### src/rtl/tt_sweep_pkg.sv
// rtl/tt_sweep_pkg.sv - shared types and constants for the truth-table sweep controller
package tt_sweep_pkg;

    localparam int TT_W = 8;
    localparam int N_IN = 3;

    localparam logic [TT_W-1:0] TT_0X72 = 8'h72;

    typedef enum logic [1:0] {
        IDLE,
        SETTLE,
        DONE
    } state_t;

    // Row 000 lands in the MSB of the truth-table code.
    function automatic logic [N_IN-1:0] vec_to_bit(input logic [N_IN-1:0] v);
        return 3'd7 - v;
    endfunction

endpackage

### src/rtl/tt_sweep_ctrl_if.sv
// rtl/tt_sweep_ctrl_if.sv - host and gate-under-test signals of the sweep controller
interface tt_sweep_ctrl_if;
    import tt_sweep_pkg::*;

    logic              start;
    logic              abort;
    logic [TT_W-1:0]   expected_tt;
    logic [N_IN-1:0]   gate_in;
    logic              gate_out;
    logic              busy;
    logic              done;
    logic [TT_W-1:0]   tt_result;
    logic              tt_valid;
    logic              match;
    logic              unstable;

    modport master (
        output start, abort, expected_tt, gate_out,
        input  gate_in, busy, done, tt_result, tt_valid, match, unstable
    );

    modport slave (
        input  start, abort, expected_tt, gate_out,
        output gate_in, busy, done, tt_result, tt_valid, match, unstable
    );

endinterface

### src/rtl/tt_settle_timer.sv
// rtl/tt_settle_timer.sv - loadable settle down-counter; one-before-zero flag under TT_SWEEP_STABILITY_EN
module tt_settle_timer (
    input  logic       clk,
    input  logic       rst,
    input  logic       load,
    input  logic       dec,
    input  logic [7:0] load_val,
`ifdef TT_SWEEP_STABILITY_EN
    output logic       one,
`endif
    output logic       zero
);

    logic [7:0] cnt;

    always_ff @(posedge clk or posedge rst) begin
        if (rst) begin
            cnt <= 8'd0;
        end else if (load) begin
            cnt <= load_val;
        end else if (dec && cnt != 8'd0) begin
            cnt <= cnt - 8'd1;
        end
    end

    assign zero = (cnt == 8'd0);
`ifdef TT_SWEEP_STABILITY_EN
    assign one  = (cnt == 8'd1);
`endif

endmodule

### src/rtl/tt_sweep_ctrl.sv
// rtl/tt_sweep_ctrl.sv - sweeps all 8 vectors of a 3-input gate and assembles its truth-table code
// Optional output-stability check is compiled in with TT_SWEEP_STABILITY_EN.
module tt_sweep_ctrl
    import tt_sweep_pkg::*;
#(
    parameter int SETTLE_CYCLES = 4
) (
    input  logic             clk,
    input  logic             rst,
    tt_sweep_ctrl_if.slave   bus
);

    localparam logic [7:0] RELOAD = 8'(SETTLE_CYCLES - 1);

    state_t            state;
    logic [N_IN-1:0]   idx;
    logic              busy_r;
    logic              done_r;
    logic              tt_valid_r;
    logic              match_r;
    logic [TT_W-1:0]   tt_result_r;
    logic [TT_W-1:0]   exp_cap;

    logic accept;
    logic settling;
    logic cnt_zero;
    logic tmr_load;
    logic all_stable;

    assign accept   = (state == IDLE) && bus.start && !bus.abort;
    assign settling = (state == SETTLE) && !bus.abort;
    assign tmr_load = accept || (settling && cnt_zero && idx != 3'd7);

`ifdef TT_SWEEP_STABILITY_EN
    logic cnt_one;
    logic early_smp;
    logic unstable_r;

    tt_settle_timer u_timer (
        .clk      (clk),
        .rst      (rst),
        .load     (tmr_load),
        .dec      (settling),
        .load_val (RELOAD),
        .one      (cnt_one),
        .zero     (cnt_zero)
    );

    // The cnt==1 sample is compared with the committed cnt==0 sample of the same vector.
    always_ff @(posedge clk or posedge rst) begin
        if (rst) begin
            early_smp  <= 1'b0;
            unstable_r <= 1'b0;
        end else if (accept) begin
            early_smp  <= 1'b0;
            unstable_r <= 1'b0;
        end else if (settling) begin
            if (cnt_one)
                early_smp <= bus.gate_out;
            if (cnt_zero && bus.gate_out != early_smp)
                unstable_r <= 1'b1;
        end
    end

    assign all_stable   = !unstable_r;
    assign bus.unstable = unstable_r;
`else
    tt_settle_timer u_timer (
        .clk      (clk),
        .rst      (rst),
        .load     (tmr_load),
        .dec      (settling),
        .load_val (RELOAD),
        .zero     (cnt_zero)
    );

    assign all_stable   = 1'b1;
    assign bus.unstable = 1'b0;
`endif

    always_ff @(posedge clk or posedge rst) begin
        if (rst) begin
            state       <= IDLE;
            idx         <= 3'd0;
            busy_r      <= 1'b0;
            done_r      <= 1'b0;
            tt_valid_r  <= 1'b0;
            match_r     <= 1'b0;
            tt_result_r <= '0;
            exp_cap     <= '0;
        end else begin
            done_r <= 1'b0;
            case (state)
                IDLE: begin
                    if (accept) begin
                        exp_cap    <= bus.expected_tt;
                        idx        <= 3'd0;
                        tt_valid_r <= 1'b0;
                        match_r    <= 1'b0;
                        busy_r     <= 1'b1;
                        state      <= SETTLE;
                    end
                end
                SETTLE: begin
                    if (bus.abort) begin
                        // Partial tt_result is deliberately kept for debug.
                        idx    <= 3'd0;
                        busy_r <= 1'b0;
                        state  <= IDLE;
                    end else if (cnt_zero) begin
                        tt_result_r[vec_to_bit(idx)] <= bus.gate_out;
                        if (idx == 3'd7)
                            state <= DONE;
                        else
                            idx <= idx + 3'd1;
                    end
                end
                DONE: begin
                    done_r     <= 1'b1;
                    tt_valid_r <= 1'b1;
                    match_r    <= (tt_result_r == exp_cap) && all_stable;
                    busy_r     <= 1'b0;
                    state      <= IDLE;
                end
                default: state <= IDLE;
            endcase
        end
    end

    assign bus.gate_in   = idx;
    assign bus.busy      = busy_r;
    assign bus.done      = done_r;
    assign bus.tt_valid  = tt_valid_r;
    assign bus.match     = match_r;
    assign bus.tt_result = tt_result_r;

endmodule
### src/flat_wrapper.sv
// flat-port wrapper written by rule: the top's interface ports become plain ports
module tt_sweep_ctrl_flat import tt_sweep_pkg::*;
#(
    parameter int SETTLE_CYCLES = 4
)
  (clk, rst, bus_start, bus_abort, bus_expected_tt, bus_gate_out, bus_gate_in, bus_busy, bus_done, bus_tt_result, bus_tt_valid, bus_match, bus_unstable);
  tt_sweep_ctrl_if bus_i ();
  input  logic clk;
  input  logic rst;
  input wire logic [$bits(bus_i.start)-1:0] bus_start;
  input wire logic [$bits(bus_i.abort)-1:0] bus_abort;
  input wire logic [$bits(bus_i.expected_tt)-1:0] bus_expected_tt;
  input wire logic [$bits(bus_i.gate_out)-1:0] bus_gate_out;
  output wire logic [$bits(bus_i.gate_in)-1:0] bus_gate_in;
  output wire logic [$bits(bus_i.busy)-1:0] bus_busy;
  output wire logic [$bits(bus_i.done)-1:0] bus_done;
  output wire logic [$bits(bus_i.tt_result)-1:0] bus_tt_result;
  output wire logic [$bits(bus_i.tt_valid)-1:0] bus_tt_valid;
  output wire logic [$bits(bus_i.match)-1:0] bus_match;
  output wire logic [$bits(bus_i.unstable)-1:0] bus_unstable;
  assign bus_i.start = bus_start;
  assign bus_i.abort = bus_abort;
  assign bus_i.expected_tt = bus_expected_tt;
  assign bus_i.gate_out = bus_gate_out;
  assign bus_gate_in = bus_i.gate_in;
  assign bus_busy = bus_i.busy;
  assign bus_done = bus_i.done;
  assign bus_tt_result = bus_i.tt_result;
  assign bus_tt_valid = bus_i.tt_valid;
  assign bus_match = bus_i.match;
  assign bus_unstable = bus_i.unstable;
  tt_sweep_ctrl #(.SETTLE_CYCLES(SETTLE_CYCLES)) u_core (.clk(clk), .rst(rst), .bus(bus_i));
endmodule
### config.mk
export PLATFORM = ihp-sg13g2
export DESIGN_NAME = tt_sweep_ctrl_flat
export DESIGN_NICKNAME = d
export VERILOG_FILES = /design/src/rtl/tt_sweep_pkg.sv /design/src/rtl/tt_sweep_ctrl_if.sv /design/src/rtl/tt_settle_timer.sv /design/src/rtl/tt_sweep_ctrl.sv /design/src/flat_wrapper.sv
export SDC_FILE = /design/constraint.sdc
export NUM_CORES = 1
export LEC_CHECK = 0
export ABC_CLOCK_PERIOD_IN_PS = 1500
export BUFFER_PORTS_ARGS = -buffer_cell sg13g2_buf_4
export CORE_MARGIN = 20
export CORE_UTILIZATION = 42
export DETAILED_ROUTE_END_ITERATION = 12
export PLACE_DENSITY = 0.69
export SYNTH_ARGS = -nofsm -noshare
export SYNTH_HDL_FRONTEND = slang
export SYNTH_SLANG_ARGS = --single-unit
### constraint.sdc
create_clock -name clk -period 1.5 [get_ports clk]
set_clock_uncertainty 0.1 [all_clocks]
set_input_delay 0.375 -clock clk [delete_from_list [all_inputs] [get_ports clk]]
set_output_delay 0.375 -clock clk [all_outputs]
set_load 0.005 [all_outputs]
==> impl_results.md, run 1 <==
- Pwr/cell area: 649 nW/um^2
- Kind of critical path: register to register
- Drt total wl: 5220 um
- Final setup fails: 0
- Mux share of post-synthesis cell area: 12.3%
- Finished Core Util: a little over half
- Yosys warning total: 1
- Unrepaired setup endpoints after global routing: no
- Leakage power: between 0.2 and 0.25 uW
- Num CTS Buffers: 9
- CP max FO: 5
- Number of global-route vias before repair: around 1300
- Root Driver: buf_4
- Setup crit end kind: register
- Remaining DRCs: 0
- Vias per Instance: 6.12
- Area of the multi-input gates: roughly 1200 sq um
- Crit path buffers/inverters: 0
- Synth Register Bits: 33
- Fmax: 768 MHz
- Worst-Margin Slew: approximately 0.35 ns
- Setup WS post-layout: slightly below 0.2 ns
- Final nets: 210
- Max incr delay on CP: between 0.2 and 0.3 ns
- HPWL Detailed: 4010 um
- Clock Latency Late Sink: around 0.22 ns
- Final std cell area, no fill: 3570 sq um
- Critical Path RT: roughly 1.5 ns
- Deepest clock path buffer count: 2
- Initial Utilization: 44.4%
- Tot GR Track Use: 4.79%
- Slowest CP cell: and4_1
- Synth Net Count: 163
- GP Congestion: 0.483
- Cell count of the worst reg-to-reg path: 4
- XOR/XNOR Fraction of Synth Area: 3.95%
- Sum of negative setup slack: 0 ns
- Well Taps: 0
- Syn avg cell area: about 20 sq um
- Largest net degree at the start of global routing: 9
- Synth Flop Type: dfrbpq_1
- ANT cells: 0
- DR WL/cell: between 20 and 30 um
- Die Area: 15300 sq um
- CTS clk-pin slew, worst paths: 0.04 ns
- Port Buffers: 27
- Combinational family with the most area after synthesis: simple AND/OR/NAND/NOR gates
- Hold path startpoint: u_core.bus.match
- Final Cycle Share: 86.8%
- Area Overhead vs Synth: 21.3%
- Initial antenna violation count: 0
- DR vias: 1236
- Hold depth: 2
- Clock Sinks: 33
- Hold Crit Class: register to register
- # fillers: roughly 360
- Slew Limit Fails: 0
- Post-synthesis cell count: 150
- Pins over their fanout limit: 0
- Simple-gate share of the synthesized area: 18.2%
- Area fraction of the dominant cell type after synthesis: 54.9%
- Yosys cell types: 30
- Row cnt: 21
- Die Ht: 124 um
- First-pass GRT wire length: approximately 8100 um
- Largest area contributor in the netlist: dfrbpq_1
- Core ar.: 6630 sq um
- Compound-Gate Fraction of Synth Area: 7.33%
- Most frequent cells after synthesis: dfrbpq_1 (33), mux2_1 (20), o21ai_1 (10)
- CP startpoint kind: register
- GRT overflow: 0
- DRT iter0 DRCs: 81
- Reg area: between 1500 and 2000 sq um
- Hold EP: u_core.bus.match
- Setup slack, reg-to-reg: 0.20 ns
- R2R Path End: u_core.bus.tt_result[3]
- H-tree Lvls: 3
- Maxcap violations: 0
- Setup WS pre-CTS: 0.0951 ns
- Synthesized area: 2940 sq um
- Outcome: completed
- Most common cell in the synthesized netlist: dfrbpq_1
- Sequential share of the synthesized area: 54.9%
- Share of layout cells above drive strength 1: 21.8%
- Critical path's top delay family: simple AND/OR/NAND/NOR gates
- Worst path cell trace: nor4_2 > and4_1 > nand4_1 > mux2_1
- Die Width: ~120 um
- Iteration count of the initial detailed-routing pass: 4
- Worst vdd ir: 4.28 mV
- Hold violation total from the final report: 0
- Min Hold Slack: between 0.2 and 0.25 ns
- Crit path DAT: about 1.3 ns
- Minimum clock period: 1.30 ns
- Antenna-violating nets left: 0
- Placement Cell Area: about 3400 sq um
- CTS tree: done
- Slew HR: between 80% and 90%
- R2R Path Start: u_core.u_timer.cnt[4]
- Ports: 29
- Top post-synthesis cells by area: dfrbpq_1 (55%), mux2_1 (12%), o21ai_1 (3.1%), nor4_1 (2.2%), nand3_1 (2.2%)
- CTS resizes: 0
[layer usage]
layer   wire, um  global-route usage (%)
Metal5         0                       0
Metal3      2240                    7.33
Metal2      2840                    12.5
Metal4       141                       0
[per-stage QoR]
stage	power (uW)	cells
after floorplan	1720	150
after global placement	1870	185
after detailed placement	1880	185
after CTS	2330	201
after global routing	2410	202
final	2320	202
[layout make-up]
| cell class | instances | area share, % |
|---|---|---|
| sequential | 33 | 45.3 |
| multi-input combinational | 103 | 34.5 |
| inverter | 9 | 1.37 |
| clock inverter | 7 | 1.07 |
| tie | 1 | 0.203 |
| clock buffer | 9 | 3.66 |
| timing repair buffer | 40 | 13.9 |
[worst min-delay path, delay by kind of cell, from the launching register on]
family          cells  cell delay, ns
flops               1            0.18
compound gates      2            0.09
[flip-flops by register name, indices dropped and copies added (netlist names)]
register and count:
u_core.bus.match 1, u_core.u_timer.cnt 8, u_core.bus.tt_result 8, u_core.bus.busy 1, u_core.state 2, u_core.bus.done 1, u_core.bus.gate_in 3, u_core.bus.tt_valid 1
u_core.exp_cap 8
[power by group]
group	switching, uW	internal [uW]	total (uW)
combinational	166	209	375
clock	217	233	451
sequential	97.8	1390	1490
total	481	1840	2320
[worst max path at each step]
stage / startpoint / to / slack, ns / cells after the start
after floorplan: bus_abort / u_core.exp_cap[1] / 0.19 / 4
after CTS: u_core.u_timer.cnt[4] / u_core.bus.tt_result[7] / 0.15 / 4
after global placement: bus_abort / u_core.bus.tt_result[5] / 0.16 / 5
final: u_core.u_timer.cnt[4] / u_core.bus.tt_result[3] / 0.20 / 4
after detailed placement: bus_abort / u_core.bus.tt_result[7] / 0.1 / 5
after global routing: u_core.state[1] / u_core.u_timer.cnt[2] / 0.12 / 4
[cell usage in the layout (no fill, tap or decap), drive strengths merged, types with 2 or more instances in the layout]
cell,n
buf,49
dfrbpq,33
mux2,20
inv,16
o21ai,10
nor2,8
nor4,8
nand3,7
nand2,6
nand4,5
nand2b,5
nor3,4
xnor2,4
xor2,4
a21oi,4
nor2b,4
a21o,3
and2,2
a22oi,2
a221oi,2
or4,2
[repair_timing]
item | in CTS | in global routing
hold buffers | 0 | 0
endpoints found under the setup margin | 0 | 2
setup buffers | 0 | 1
endpoints found under the hold margin | 0 | 0
[cell families after synthesis]
kind of cell	after synthesis
muxes	20
xor gates and xnor gates	8
other	1
DFF	33
buffers and inverters	13
and+or+nand+nor	54
AOI/OAI and AO/OA	21
No activity file was read; power rests on OpenSTA's default activity.
==> run 2, diff against run 1 <==
Settings changed: CAP_MARGIN set to 30, SETUP_SLACK_MARGIN set to 0.5.
==> run 2 against run 1 <==
Core utilization rose by 12 points. Clock power rose by 2%. Via count rose by 30%. Sequential share of layout area fell by 7.4 points. Worst hold slack got worse by 0.023 ns. Global-route usage rose by 1.5 points. Wire length rose by 35%. Non-clock buffer count rose by 55. Die area did not move. Final cell count rose by 27%. Setup slack improved by 0.020 ns. Flip-flop and latch count did not move.
==> impl_results.md, run 2 (synthesized netlist as in run 1, its figures left out) <==
- DRT iter0 DRCs: 179 (was 81)
- Kind of critical path: register to register (unchanged)
- Clock Sinks: 33 (unchanged)
- Share of layout cells above drive strength 1: 37.4% (was 21.8%)
- Vias per Instance: 6.27 (was 6.12)
- # fillers: 307 (was 363)
- Max incr delay on CP: 0.21 ns (was 0.27 ns)
- Area Overhead vs Synth: 48.3% (was 21.3%)
- Die Area: 15300 sq um (unchanged)
- Die Ht: 124 um (unchanged)
- Combinational Power Share: 24.3% (was 16.2%)
- Fmax: 780 MHz (was 768 MHz)
- Metal3 Wirelength: 2680 um (was 2240 um)
- Pins over their fanout limit: 0 (unchanged)
- Root Driver: buf_4 (unchanged)
- Internal power: 2010 uW (was 1840 uW)
- Antenna-violating nets left: 0 (unchanged)
- Reg area: 1650 sq um (was 1620 sq um)
- Seq pwr share: 57.9% (was 64.3%)
- CP dominant cell by count: nor4_2
- P_sw: 595 uW (was 481 uW)
- Crit path from: u_core.u_timer.cnt[4] (unchanged)
- Hold Crit Class: input port to register (was register to register)
- Hold violation total from the final report: 0 (unchanged)
- Drt total wl: 7070 um (was 5220 um)
- Wire length on Metal2: 3820 um (was 2840 um)
- Area of the multi-input gates: 1360 sq um (was 1230 sq um)
- HPWL Detailed: 4320 um (was 4010 um)
- DR WL/cell: 27.5 um (was 25.9 um)
- GP Congestion: 0.475 (was 0.483)
- Num CTS Buffers: 9 (unchanged)
- R2R Path Start: u_core.u_timer.cnt[4] (unchanged)
- Remaining DRCs: 0 (unchanged)
- Initial antenna violation count: 0 (unchanged)
- Number of global-route vias before repair: 1581 (was 1269)
- R2R Path End: u_core.bus.tt_result[5] (was u_core.bus.tt_result[3])
- Setup crit end kind: register (unchanged)
- Worst path cell trace: nor4_2 > nand4_1 > buf_2 > nor4_2 > mux2_1 (was nor4_2 > and4_1 > nand4_1 > mux2_1)
- ANT cells: 0 (unchanged)
- Die Width: 124 um (unchanged)
- CP startpoint kind: register (unchanged)
- Row cnt: 21 (unchanged)
- DR vias: 1612 (was 1236)
- Crit path DAT: 1.29 ns (was 1.30 ns)
- Maxcap violations: 0 (unchanged)
- Worst-Margin Slew: 0.239 ns (was 0.353 ns)
- Deepest clock path buffer count: 2 (unchanged)
- CP max FO: 5 (unchanged)
- Clock share of power: 17.8% (was 19.5%)
- Critical Path RT: 1.51 ns (was 1.50 ns)
- Most frequent cells in the layout: buf_1 (51), buf_4 (23), mux2_1 (20), dfrbpq_2 (20), buf_8 (17) (was buf_4 (37), dfrbpq_1 (33), mux2_1 (20))
- Ports: 29 (unchanged)
- Cell count of the worst reg-to-reg path: 5 (was 4)
- First-pass GRT wire length: 10600 um (was 8090 um)
- Iteration count of the initial detailed-routing pass: 4 (unchanged)
- Sum of negative setup slack: 0 ns (unchanged)
- Final Cycle Share: 85.4% (was 86.8%)
- Well Taps: 0 (unchanged)
- Largest net degree at the start of global routing: 9 (unchanged)
- Clock Latency Late Sink: 0.23 ns (was 0.22 ns)
- Wire length on Metal4: 562 um (was 141 um)
- Leakage power: 0.181 uW (was 0.212 uW)
- Outcome: completed (unchanged)
- Minimum clock period: 1.28 ns (was 1.30 ns)
- Crit path capture: u_core.bus.tt_result[5] (was u_core.bus.tt_result[3])
- Placement Cell Area: 3430 sq um (was 3390 sq um)
- Slew HR: 90.5% (was 85.9%)
- Leading cell type in the layout, fill and taps excluded: buf_1 (was buf_4)
- Final std cell area, no fill: 4370 sq um (was 3570 sq um)
- Port Buffers: 27 (unchanged)
- Switching fraction of total power: 22.9% (was 20.8%)
- Worst vdd ir: 4.88 mV (was 4.28 mV)
- Slew Limit Fails: 0 (unchanged)
- GRT overflow: 0 (unchanged)
- Core ar.: 6630 sq um (unchanged)
- Final setup fails: 0 (unchanged)
- Setup slack, reg-to-reg: 0.22 ns (was 0.20 ns)
- Final nets: 265 (was 210)
- CTS tree: done (unchanged)
- Slowest CP cell: dfrbpq_2 (was and4_1)
- Pwr/cell area: 596 nW/um^2 (was 649 nW/um^2)
- Tot GR Track Use: 6.31% (was 4.79%)
- Initial Utilization: 44.4% (unchanged)
- H-tree Lvls: 3 (unchanged)
- CTS clk-pin slew, worst paths: 0.04 ns (about the same)
- Unrepaired setup endpoints after global routing: yes (was no)
==> run 2: through the flow <==
| stage | hold WS, ns | worst slack, ns | total power (uW) | util, % | std cells |
|---|---|---|---|---|---|
| after floorplan | 0.177 | 0.282 | 1730 | - | 150 |
| after global placement | 0.187 | 0.122 | 1880 | 51.7 | 187 |
| after detailed placement | 0.201 | 0.101 | 1890 | 51.7 | 187 |
| after CTS | 0.182 | 0.291 | 2480 | 61.3 | 236 |
| after global routing | 0.172 | 0.158 | 2700 | 65.8 | 257 |
| final | 0.188 | 0.218 | 2600 | 65.8 | 257 |
==> run 2: layout make-up <==
class | instances | share of cell area (%)
inverter | 9 | 1.16
multi-input combinational | 103 | 31.1
timing repair buffer | 95 | 25.9
clock inverter | 7 | 0.873
sequential | 33 | 37.9
clock buffer | 9 | 2.99
tie | 1 | 0.166
==> run 2: how the worst min path moves through the flow <==
stage	startpoint	endpoint	depth (start not counted)
CTS	bus_abort	u_core.bus.busy	2
finish	bus_abort	u_core.bus.busy	2
global placement	u_core.bus.match	u_core.bus.match	2
global route	bus_abort	u_core.bus.busy	2
detailed placement	u_core.bus.tt_valid	u_core.bus.tt_valid	2
floorplan	u_core.bus.match	u_core.bus.match	2
==> run 2: power groups by stage <==
stage               sequential (uW)  combinational, uW  clock [uW]
detailed placement             1500                392           0
global placement               1500                383           0
CTS                            1490                520         468
global route                   1520                677         508
finish                         1510                632         462
floorplan                      1480                253           0
==> run 2: per-layer routing <==
layer	share of wire (%)	up-vias	global-route usage, %
Metal5	0	-	0
Metal4	8.0	0	0.426
Metal3	38	95	8.93
Metal2	54	743	17.0
Metal1	-	774	-
==> run 2: worst max-delay path, delay by kind of cell (launching register included) <==
family | cells | cell delay [ns]
multiplexers | 1 | 0.19
buffers and inverters | 1 | 0.15
AND/OR/NAND/NOR | 3 | 0.50
flip-flops | 1 | 0.21
==> run 2: timing repair <==
action,CTS,global route
resized for setup,42,19
hold buffers,0,0
endpoints found under the setup margin,43,45
pin swaps,7,9
setup buffers,33,21
==> run 3, diff against run 2 <==
Settings changed: CTS_BUF_LIST set to sg13g2_buf_8.
==> run 3 against run 2 <==
Maximum frequency is 2.2% lower. Setup slack worse by 0.028 ns. Sequential power is essentially flat. Critical path type unchanged. First-iteration DRC count up 3.9%. Sequential share of layout area up 1.7 points. Combinational power decreased by 15%. Clock power increased by 57%. Flip-flop and latch count stayed put. Die area stayed put. Final cell count shrank 7.8%.
==> impl_results.md, run 3 (synthesized netlist as in run 1, its figures left out) <==
- Pins over their fanout limit: 0 (unchanged)
- Hold violation total from the final report: 0 (unchanged)
- Well Taps: 0 (unchanged)
- Iteration count of the initial detailed-routing pass: 4 (unchanged)
- Num CTS Buffers: 9 (unchanged)
- Final setup fails: 0 (unchanged)
- R2R Path End: u_core.bus.tt_result[7] (was u_core.bus.tt_result[5])
- R2R Path Start: u_core.u_timer.cnt[0] (was u_core.u_timer.cnt[4])
- Fmax: 763 MHz (was 780 MHz)
- Unrepaired setup endpoints after global routing: yes (unchanged)
- Die Width: 124 um (unchanged)
- Slowest CP cell: nor4_2 (was dfrbpq_2)
- Leakage power: 0.189 uW (was 0.181 uW)
- Leading cell type in the layout, fill and taps excluded: buf_1 (unchanged)
- Port Buffers: 27 (unchanged)
- Metal3 Wirelength: 2760 um (was 2680 um)
- Number of global-route vias before repair: 1520 (was 1581)
- Root Driver: buf_8 (was buf_4)
- Worst path cell trace: nor4_2 > nand4_1 > buf_2 > nor4_2 > mux2_1 (unchanged)
- DR WL/cell: 28.2 um (was 27.5 um)
- Cell count of the worst reg-to-reg path: 5 (unchanged)
- Tot GR Track Use: 5.99% (was 6.31%)
- Largest net degree at the start of global routing: 9 (unchanged)
- Hold Crit Class: register to register (was input port to register)
- Hold EP: u_core.bus.tt_valid (was u_core.bus.busy)
- Minimum clock period: 1.31 ns (was 1.28 ns)
- Wire length on Metal2: 3650 um (was 3820 um)
- CTS clk-pin slew, worst paths: 0.03 ns (was 0.04 ns)
- DRT iter0 DRCs: 186 (was 179)
- Initial antenna violation count: 0 (unchanged)
- Instance count on the critical path: 5 (unchanged)
- Worst vdd ir: 4.92 mV (was 4.88 mV)
- Deepest clock path buffer count: 2 (unchanged)
- Finished Core Util: 62.7% (was 65.8%)
- Row cnt: 21 (unchanged)
- Hold path startpoint: u_core.bus.tt_valid (was bus_abort)
- Critical Path RT: 1.45 ns (was 1.51 ns)
- Die Area: 15300 sq um (unchanged)
- Clock Latency Late Sink: 0.17 ns (was 0.23 ns)
- Vias per Instance: 6.25 (was 6.27)
- Drt total wl: 6680 um (was 7070 um)
- Reg area: 1640 sq um (was 1650 sq um)
- # fillers: 324 (was 307)
- Area Overhead vs Synth: 41.2% (was 48.3%)
- DR top layer: Metal4 (unchanged)
- Final nets: 245 (was 265)
- First-pass GRT wire length: 10000 um (was 10600 um)
- DR vias: 1482 (was 1612)
- Hold depth: 2 (unchanged)
- Outcome: completed (unchanged)
- Max incr delay on CP: 0.21 ns (about the same)
- Clock Sinks: 33 (unchanged)
- H-tree Lvls: 3 (unchanged)
- Most frequent cells in the layout: buf_1 (34), buf_4 (24), mux2_1 (20) (was buf_1 (51), buf_4 (23), mux2_1 (20), dfrbpq_2 (20), buf_8 (17))
- Wire length on Metal4: 269 um (was 562 um)
- Crit path buffers/inverters: 1 (unchanged)
- Antenna-violating nets left: 0 (unchanged)
- CTS tree: done (unchanged)
- GRT overflow: 0 (unchanged)
- Sum of negative setup slack: 0 ns (unchanged)
- Kind of critical path: register to register (unchanged)
- Ports: 29 (unchanged)
- Remaining DRCs: 0 (unchanged)
- Crit path DAT: 1.26 ns (was 1.29 ns)
- Share of layout cells above drive strength 1: 36.7% (was 37.4%)
- CP dominant cell by count: nor4_2 (unchanged)
- Worst-Margin Slew: 0.236 ns (was 0.239 ns)
- Core ar.: 6630 sq um (unchanged)
- Area of the multi-input gates: 1350 sq um (was 1360 sq um)
- CP startpoint kind: register (unchanged)
- Slew HR: 90.6% (was 90.5%)
- Pwr/cell area: 666 nW/um^2 (was 596 nW/um^2)
- Critical path's top delay family: simple AND/OR/NAND/NOR gates (unchanged)
- Setup slack, reg-to-reg: 0.19 ns (was 0.22 ns)
- Maxcap violations: 0 (unchanged)
- HPWL Detailed: 4320 um (unchanged)
- Die Ht: 124 um (unchanged)
- Slew Limit Fails: 0 (unchanged)
- CP max FO: 5 (unchanged)
- GP Congestion: 0.475 (unchanged)
- ANT cells: 0 (unchanged)
- Setup crit end kind: register (unchanged)
- Initial Utilization: 44.4% (unchanged)
- Final Cycle Share: 87.3% (was 85.4%)
## run 3: cell types whose count changed in the layout (fill, tap and decap cells not counted)
cell / delta
buf_1: -17
buf_2: -1
buf_4: +1
buf_8: -3
dfrbpq_1: +5
dfrbpq_2: -5
nor2_1: -1
nor2_2: +1
nor3_1: +2
nor3_2: -2
## run 3: worst reg2reg max path, stage by stage, from the launching register on
cell,delay [ns]
dfrbpq_2,0.20
nor4_2,0.21
nand4_1,0.19
buf_2,0.15
nor4_2,0.13
mux2_1,0.20
## run 3: worst max path at each step
| stage | start | endpoint | slack (ns) |
|---|---|---|---|
| 3_3_place_gp | bus_abort | u_core.exp_cap[7] | 0.12 |
| 2_1_floorplan | u_core.u_timer.cnt[3] | u_core.bus.tt_result[6] | 0.28 |
| 4_1_cts | u_core.u_timer.cnt[2] | u_core.bus.tt_result[3] | 0.29 |
| 3_5_place_dp | bus_abort | u_core.exp_cap[6] | 0.10 |
| 5_1_grt | u_core.u_timer.cnt[6] | u_core.bus.tt_result[7] | 0.12 |
| 6_report | u_core.u_timer.cnt[0] | u_core.bus.tt_result[7] | 0.19 |
## run 3: layer usage
layer,track usage [%],vias to the layer above
Metal2,15.1,694
Metal5,0,-
Metal1,-,731
Metal4,0.182,0
Metal3,9.39,57
## run 3: what timing repair did
action	4_1_cts	5_1_grt
hold endpoints to repair	0	0
hold buffers	0	0
gates resized for setup	28	15
endpoints found under the setup margin	33	37
setup buffers	27	7
pin swaps	8	6
cloned	0	0
## run 3: stage by stage
stage	instance area, sq um	hold WS [ns]	cells	setup slack, ns	power, uW
floorplan	2990	0.177	150	0.282	1730
finish	4160	0.205	237	0.190	2770
global route	4160	0.230	237	0.121	2860
CTS	4040	0.209	230	0.294	2710
detailed placement	3430	0.201	187	0.101	1890
global placement	3430	0.187	187	0.122	1880
## run 3: area by class of cell
cell class | instances | share of cell area [%]
flip-flops and latches | 33 | 39.5
multi-input cells | 103 | 32.4
repair buffers | 75 | 20.6
clock buffers | 9 | 5.11
inverters | 9 | 1.22
clock inverters | 7 | 0.917
tie cells | 1 | 0.175
## run 3: where the power goes
group	internal (uW)	switching [uW]
registers	1410	96.7
logic	289	246
clock network	454	271
